### src/rtl/pattern_busy_ctrl_pkg.sv
// Shared widths and field slices for the best-of-5 pattern result and the
// busy loop that feeds back into the sorter.
package pattern_busy_ctrl_pkg;

  localparam int MXPATB  = 7;
  localparam int MXKEYBX = 8;
  localparam int MXCFEB  = 5;

  localparam int HIT_HI  = 6;
  localparam int HIT_LO  = 4;
  localparam int CFEB_HI = 7;
  localparam int CFEB_LO = 5;
  localparam int HS_MAX  = (1 << CFEB_LO) - 1;

  function automatic logic [HIT_HI-HIT_LO:0] pat_hits(input logic [MXPATB-1:0] pat);
    return pat[HIT_HI:HIT_LO];
  endfunction

  function automatic logic [CFEB_HI-CFEB_LO:0] key_cfeb(input logic [MXKEYBX-1:0] key);
    return key[CFEB_HI:CFEB_LO];
  endfunction

  function automatic logic [CFEB_LO-1:0] key_hs(input logic [MXKEYBX-1:0] key);
    return key[CFEB_LO-1:0];
  endfunction

endpackage

### src/rtl/pattern_busy_ctrl_cfeb_busy_timer.sv
// Dead-time timer for one CFEB: load restarts the count, otherwise it runs
// down to zero and holds. Busy is taken straight from the count register.
module cfeb_busy_timer #(
  parameter int MXBSYB = 4
) (
  input  logic              clock,
  input  logic              reset,
  input  logic              load,
  input  logic [MXBSYB-1:0] len,
  output logic              busy
);

  logic [MXBSYB-1:0] r_cnt;

  always_ff @(posedge clock or posedge reset) begin
    if (reset) begin
      r_cnt <= '0;
    end else if (load) begin
      r_cnt <= len;
    end else if (r_cnt != '0) begin
      r_cnt <= r_cnt - 1'b1;
    end
  end

  assign busy = (r_cnt != '0);

endmodule

### src/rtl/pattern_busy_ctrl.sv
// Registers and qualifies the best-of-5 pattern as a CLCT candidate, drives
// per-CFEB dead-time busy flags back to the sorter, and counts all-busy cycles.
module pattern_busy_ctrl
  import pattern_busy_ctrl_pkg::*;
#(
  parameter int EDGE   = 2,
  parameter int MXBSYB = 4,
  parameter int MXCNTB = 16
) (
  input  logic               clock,
  input  logic               reset,
  input  logic [MXPATB-1:0]  best_pat,
  input  logic [MXKEYBX-1:0] best_key,
  input  logic               best_bsy,
  input  logic [2:0]         hit_thresh,
  input  logic [MXBSYB-1:0]  busy_len,
  input  logic               cnt_clear,
  output logic               clct_vld,
  output logic [MXPATB-1:0]  clct_pat,
  output logic [MXKEYBX-1:0] clct_key,
  output logic [MXCFEB-1:0]  cfeb_bsy,
  output logic [MXCNTB-1:0]  allbsy_cnt
);

  logic [2:0]               w_hits;
  logic [2:0]               w_thresh;
  logic [CFEB_HI-CFEB_LO:0] w_cfeb;
  logic [CFEB_LO-1:0]       w_hs;
  logic                     w_cand;
  logic [MXCFEB-1:0]        w_mark;
  logic [MXCFEB-1:0]        w_busy;

  logic                     r_vld;
  logic [MXPATB-1:0]        r_pat;
  logic [MXKEYBX-1:0]       r_key;
  logic [MXCNTB-1:0]        r_cnt;

  assign w_hits   = pat_hits(best_pat);
  assign w_cfeb   = key_cfeb(best_key);
  assign w_hs     = key_hs(best_key);
  assign w_thresh = (hit_thresh == 3'd0) ? 3'd1 : hit_thresh;
  assign w_cand   = !best_bsy && (w_hits >= w_thresh) && (int'(w_cfeb) < MXCFEB);

  // A key near a CFEB boundary also blocks the neighbour on that side.
  always_comb begin
    w_mark = '0;
    for (int i = 0; i < MXCFEB; i++) begin
      if (w_cand && int'(w_cfeb) == i)
        w_mark[i] = 1'b1;
      if (w_cand && int'(w_cfeb) == i + 1 && int'(w_hs) < EDGE)
        w_mark[i] = 1'b1;
      if (w_cand && int'(w_cfeb) + 1 == i && int'(w_hs) > HS_MAX - EDGE)
        w_mark[i] = 1'b1;
    end
  end

  for (genvar g = 0; g < MXCFEB; g++) begin : g_timer
    cfeb_busy_timer #(
      .MXBSYB(MXBSYB)
    ) u_timer (
      .clock(clock),
      .reset(reset),
      .load (w_mark[g]),
      .len  (busy_len),
      .busy (w_busy[g])
    );
  end

  always_ff @(posedge clock or posedge reset) begin
    if (reset) begin
      r_vld <= 1'b0;
      r_pat <= '0;
      r_key <= '0;
    end else begin
      r_vld <= w_cand;
      r_pat <= w_cand ? best_pat : '0;
      r_key <= w_cand ? best_key : '0;
    end
  end

  always_ff @(posedge clock or posedge reset) begin
    if (reset) begin
      r_cnt <= '0;
    end else if (cnt_clear) begin
      r_cnt <= '0;
    end else if (best_bsy && r_cnt != {MXCNTB{1'b1}}) begin
      r_cnt <= r_cnt + 1'b1;
    end
  end

  assign clct_vld   = r_vld;
  assign clct_pat   = r_pat;
  assign clct_key   = r_key;
  assign cfeb_bsy   = w_busy;
  assign allbsy_cnt = r_cnt;

endmodule
### config.mk
export PLATFORM = ihp-sg13g2
export DESIGN_NAME = pattern_busy_ctrl
export DESIGN_NICKNAME = d
export VERILOG_FILES = /design/src/rtl/pattern_busy_ctrl_pkg.sv /design/src/rtl/pattern_busy_ctrl_cfeb_busy_timer.sv /design/src/rtl/pattern_busy_ctrl.sv
export SDC_FILE = /design/constraint.sdc
export NUM_CORES = 1
export LEC_CHECK = 0
export BUFFER_PORTS_ARGS = -buffer_cell sg13g2_buf_4
export CORE_MARGIN = 17
export CORE_UTILIZATION = 49
export CTS_CLUSTER_SIZE = 7
export DETAILED_ROUTE_END_ITERATION = 16
export GPL_TIMING_DRIVEN = 0
export MAX_ROUTING_LAYER = Metal4
export PLACE_DENSITY = 0.86
export SLEW_MARGIN = 20
export SYNTH_ARGS = -nofsm -noshare
export SYNTH_HDL_FRONTEND = slang
export SYNTH_SLANG_ARGS = --single-unit
### constraint.sdc
create_clock -name clock -period 1.29 [get_ports clock]
set_input_delay 0.129 -clock clock [delete_from_list [all_inputs] [get_ports clock]]
set_output_delay 0.129 -clock clock [all_outputs]
set_load 0.02 [all_outputs]
==> flow_summary.ini, run 1 <==
[clock_network]
cts_tree = done
cts_num_sinks = 52
clk_path_buf_depth = 2
root_buffer = buf_4
clk_pin_slew_ns = 0.05
clk_latency_ns = 0.23
hold_buffers = 0
cts_made_buffers = 9
htreeDepth = 3

[drt]
vias = 1898
highest_layer = Metal4
dr.pass1.iters = 4
ant_nets = 0
wl_metal4_um = 138
wirelength_um = 8300
wirelength_metal2_um = 4590
vias_per_cell = 5.57
routedWlPerCell_um = 24.3
dr_wl_metal3_um = 3560
drc_errors = 0
drt-initial-drc-count = 129

[min_path]
hp-class = input pin to flip-flop
hp-start = best_pat[2]

[global_routing]
grt_pass1_vias = 1973
grt_util_all_layers = 0.0960
grt_antenna_before_repair = 0
grt_start_max_net_pins = 9
grt_first_pass_wirelength_um = 13100
grt_overflow = 0

[placed_design]
place.gp.congestion = 0.701
preCtsSetupSlack_ns = -0.000259
port_buffers = 62
hpwl_um = 6650

[job]
cap_violations = 0

[critical_path]
slowest_delay_ns = 0.26
path_class = flip-flop to flip-flop
r2r_start = allbsy_cnt[2]
required_ns = 1.41
start_kind = flip-flop
cp-startpoint = allbsy_cnt[2]
cp-end-kind = flip-flop
critPathMaxFanout = 6
critical_path.slowest_cell = and4_2
crit_chain = nand3_1 -> nor3_2 -> and4_2 -> mux2_1 -> and2_1
arrival_ns = 1.31

[floorplanning]
nWellTaps = 0
die_area_mm2 = 0.0169
fp.dieH_um = 130
die_x_um = 130
rows = 24
core_area_mm2 = 0.00867
ios = 63
start_util = 0.520

[sta]
setup_tns_ns = 0
worst_pin_slew_ns = 0.330
drv_fanout = 0
setup_violations = 0
maxSlewHeadroom = 0.868
finalClockSkew_ns = 0.00513
worst_slack_ns = 0.0966
hold_viol = 0
slew_viol_final = 0
layout_worst_path_cycle_share = 0.925
period_minus_slack_ns = 1.19
fmax_mhz = 838

[finish]
nets = 365
final_util = 0.661
final_layout_size_suffix_gt1_frac = 0.220
syn_to_final_growth_pct = 27.1
antennaDiodeCount = 0

[yosys]
ys_seq_elements = 52
synth.distinct_cells = 26
synthTopCellsByCount = dfrbpq_1, nor2_1, mux2_1
syn_avg_cell_area_um2 = 18.5
yosysTopAreaCellShare = 0.565
yosysMostFrequentCell = dfrbpq_1
synthFlopType = dfrbpq_1
synth_area_leaders = dfrbpq_1, mux2_1, nor2_1
yosysWarningCount = 1
syn_inst = 244
yosysSeqAreaShare = 0.565
synth_top_cell_by_area = dfrbpq_1
synth_area_mm2 = 0.00451
syn_nets = 270

[power_and_ir_drop]
power.total_uw = 4130
cellPowerDensity_mw_per_mm2 = 721
leakagePower_uw = 0.223
ir_worst_vdd_mv = 5.64

[run_status]
status = completed
-- where the power goes --
part           switching [µW]  total, µW  internal [µW]
logic                     391        902            512
clock network             329        596            266
registers                 120       2630           2510
-- critical path: cells and delay by family, from the launching register on --
family | cells | cell delay [ns]
AND/OR/NAND/NOR | 4 | 0.67
flip-flops | 1 | 0.25
multiplexers | 1 | 0.17
-- routing by layer --
| layer | vias to the layer above | global-route usage |
|---|---|---|
| Metal1 | 1056 | - |
| Metal3 | 28 | 0.102 |
| Metal5 | - | - |
| Metal4 | 0 | 0.00110 |
| Metal2 | 814 | 0.183 |
-- area by class of cell --
cell class,count,area (µm²)
Sequential cell,52,2550
Timing Repair Buffer,84,1060
Multi-Input combinational cell,175,1860
Inverter,9,49.0
Buffer,8,58.1
Clock buffer,9,131
Clock inverter,4,21.8
Fill cell,416,2940
-- layout by cell type, fill, tap and decap left out, drive strengths merged --
cell	n
a21o	5
a21oi	6
a221oi	1
a22oi	2
and2	17
and3	2
and4	2
buf	101
dfrbpq	52
inv	13
mux2	23
nand2	20
nand2b	3
nand3	10
nand3b	2
nand4	4
nor2	28
nor2b	15
nor3	9
nor4	1
o21ai	10
or2	1
or3	1
xnor2	3
xor2	10
-- path summary, 6_finish.rpt --
check | slack (ns) | cells past startpoint | end
worst max-delay path | 0.1 | 5 | allbsy_cnt[13]
worst min-delay path | 0.04 | 2 | clct_pat[2]
worst max register to register | 0.1 | 5 | allbsy_cnt[13]
worst min register to register | 0.33 | 2 | allbsy_cnt[15]
max in group asynchronous | 0.53 | 5 | g_timer[1].u_timer.r_cnt[1]
min in group asynchronous | 0.40 | 4 | g_timer[4].u_timer.r_cnt[2]
-- what timing repair did --
action / 4_1_cts / 5_1_grt
endpoints found under the setup margin: 0 / 4
setup buffers: 0 / 11
gates resized for setup: 0 / 3
-- state kept, by name, summed over array words and instances, names as in the netlist --
name                   cells
allbsy_cnt                16
clct_pat                   7
g_timer.u_timer.r_cnt     20
clct_vld                   1
clct_key                   8
-- logic make-up after synthesis --
group                     count (synthesis)  synth area share
AOI/OAI and AO/OA                        24            0.0543
and+or+nand+nor                         115             0.222
DFF                                      52             0.565
xor gates and xnor gates                 13            0.0419
muxes                                    23            0.0926
buffers and inverters                    17            0.0238
-- per-stage QoR --
stage,std cells,hold WS (ns),cell area [µm²]
after floorplan,244,0.216,4510
after global placement,306,0.279,5410
after detailed placement,317,0.280,5490
after CTS,330,0.0339,5640
after global routing,341,0.0128,5730
final,341,0.0430,5730
No activity file was read; power rests on OpenSTA's default activity.
==> inputs of run 2 (changes only) <==
Settings changed: PLACE_DENSITY 0.86 to 0.85, SYNTH_HIERARCHICAL set to 1.
==> run 2 against run 1 <==
Net effect: fmax is 1.6% lower; power is 13% lower; worst setup slack worse by 0.019 ns; core utilization is 2.9 points lower; first-iteration DRC count is 15% higher; final cell count is 4.1% higher; wire length is 5.9% higher; clock power is 3% higher; critical endpoint is now g_timer[1].u_timer/r_cnt[0]; largest cell class unchanged; highest routed layer unchanged.
==> flow_summary.ini, run 2 <==
[power_and_ir_drop]
combPwrFrac = 0.160
intPower_uw = 2920
ir_worst_vdd_mv = 4.36
power_frac_clock = 0.170
seqPwrFrac = 0.670
cellPowerDensity_mw_per_mm2 = 623
power.total_uw = 3610
swShare = 0.190
p_sw_uw = 687
leakagePower_uw = 0.251

[finish]
largest-register = g_timer.u_timer/r_cnt
fin_area_mm2 = 0.00580
fillers = 451
final_common_cell = buf_4
final_cells = 355
largest_reg_flops = 20
layout_common_cells = buf_4, dfrbpq_1, inv_1
nets = 379
antennaDiodeCount = 0
syn_to_final_growth_pct = 24.2
final_layout_size_suffix_gt1_frac = 0.242

[sta]
slew_viol_final = 0
hold_viol = 0
rsz0062_at_grt = false
finalClockSkew_ns = 0.00723
worst_pin_slew_ns = 0.495
drv_fanout = 0
period_minus_slack_ns = 1.21
maxSlewHeadroom = 0.802
fmax_mhz = 825
setup_violations = 0
layout_worst_path_cycle_share = 0.940

[floorplanning]
start_util = 0.510
rows = 25
die_x_um = 132
die_area_mm2 = 0.0173
core_area_mm2 = 0.00916
fp.dieH_um = 132
nWellTaps = 0
ios = 63

[drt]
routedWlPerCell_um = 24.7
drt-initial-drc-count = 148
ant_nets = 0
wirelength_um = 8780
vias = 2186
drc_errors = 0
vias_per_cell = 6.16
dr.pass1.iters = 4

[yosys]
syn_avg_cell_area_um2 = 17.3
yosysSeqAreaShare = 0.546
synth_area_mm2 = 0.00467
yosysTopAreaCellShare = 0.546
synthFlopType = dfrbpq_1
ys_seq_elements = 52
syn_nets = 296
yosysWarningCount = 8
yosysMostFrequentCell = dfrbpq_1
synth_area_leaders = dfrbpq_1, mux2_1, nor3_1
synthTopCellsByCount = dfrbpq_1, nor3_1, inv_1
synth_top_cell_by_area = dfrbpq_1
synth.distinct_cells = 27
syn_inst = 270

[clock_network]
cts_tree = done
cts_num_sinks = 52
hold_buffers = 0
clk_latency_ns = 0.23
clk_path_buf_depth = 2
clk_pin_slew_ns = 0.05
root_buffer = buf_4
htreeDepth = 3
cts_made_buffers = 9

[global_routing]
grt_start_max_net_pins = 9
grt_pass1_vias = 2218
grt_first_pass_wirelength_um = 14300
grt_antenna_before_repair = 0
grt_util_all_layers = 0.101
grt_overflow = 0

[min_path]
hp-class = input pin to flip-flop
worstHoldPathCells = 2
hp-start = best_key[0]
hold_path_end = clct_key[0]

[placed_design]
place.gp.congestion = 0.614
hpwl_um = 6970
place_inst = 342
port_buffers = 61
placed_cell_area_mm2 = 0.00563

[critical_path]
r2r_start = allbsy_cnt[1]
ff2ff_path_depth = 4
start_kind = input pin
timing.rr.end = allbsy_cnt[11]
critPathMaxFanout = 8
path_class = input pin to flip-flop
arrival_ns = 1.33
cp-end-kind = flip-flop
required_ns = 1.41
r2r_setup_slack_ns = 0.11

[job]
cap_violations = 0

[run_status]
status = completed
[run 2: logic make-up after synthesis]
| group | count (synthesis) | share of synthesized area |
|---|---|---|
| flip-flops | 52 | 0.546 |
| AND/OR/NAND/NOR | 122 | 0.244 |
| buffers and inverters | 29 | 0.0369 |
| multiplexers | 17 | 0.0665 |
| AO/OA/AOI/OAI | 50 | 0.106 |
[run 2: what timing repair did]
action	CTS	global route
resized for setup	0	1
setup buffers	0	0
endpoints found under the setup margin	0	3
[run 2: per-layer routing]
layer	share of wire	track usage	wire length, µm	vias to the layer above
Metal1	-	-	-	1149
Metal2	0.58	0.206	5060	982
Metal3	0.40	0.0992	3480	55
Metal4	0.027	0	241	0
Metal5	0	-	0	-
[run 2: power by group through the flow]
| stage | sequential (µW) | combinational [µW] | clock, µW |
|---|---|---|---|
| 6_report | 2420 | 578 | 612 |
| 5_1_grt | 2430 | 633 | 685 |
| 4_1_cts | 2420 | 586 | 632 |
| 3_5_place_dp | 2450 | 585 | 0 |
| 3_3_place_gp | 2440 | 560 | 0 |
| 2_1_floorplan | 2440 | 336 | 0 |
[run 2: critical path, stage by stage]
cell and delay [ns]:
buf_4 0.07, nor2b_1 0.10, o21ai_1 0.08, a21o_1 0.12
buf_1 0.14, nor3_1 0.43, nor3_1 0.13, a21o_1 0.13
[run 2: cell type report]
| type | instances | area [µm²] | area share |
|---|---|---|---|
| Clock buffer | 9 | 131 | 0.0225 |
| Inverter | 23 | 125 | 0.0216 |
| Multi-Input combinational cell | 189 | 1960 | 0.338 |
| Timing Repair Buffer | 72 | 965 | 0.167 |
| Clock inverter | 4 | 21.8 | 0.00376 |
| Buffer | 6 | 47.2 | 0.00814 |
| Sequential cell | 52 | 2550 | 0.439 |
[run 2: metrics by stage]
stage                     hold WS [ns]  worst slack [ns]  TNS [ns]   util
after detailed placement         0.281            -0.197     -1.45  0.615
after CTS                       0.0283            0.0505         0  0.631
after global placement           0.279            -0.170     -1.02  0.606
final                           0.0408            0.0774         0  0.633
after floorplan                  0.216            0.0388         0      -
after global routing            0.0201           0.00130         0  0.633
[run 2: worst max path at each step]
stage / startpoint / end / slack, ns / cells past startpoint
after floorplan: best_pat[6] / g_timer[0].u_timer/r_cnt[2] / 0.04 / 6
after global placement: best_pat[6] / g_timer[0].u_timer/r_cnt[2] / -0.17 / 7
after detailed placement: best_pat[6] / g_timer[0].u_timer/r_cnt[2] / -0.20 / 7
after CTS: best_pat[6] / g_timer[0].u_timer/r_cnt[2] / 0.05 / 7
after global routing: best_key[4] / g_timer[2].u_timer/r_cnt[2] / 0.001 / 6
final: best_pat[6] / g_timer[1].u_timer/r_cnt[0] / 0.08 / 8
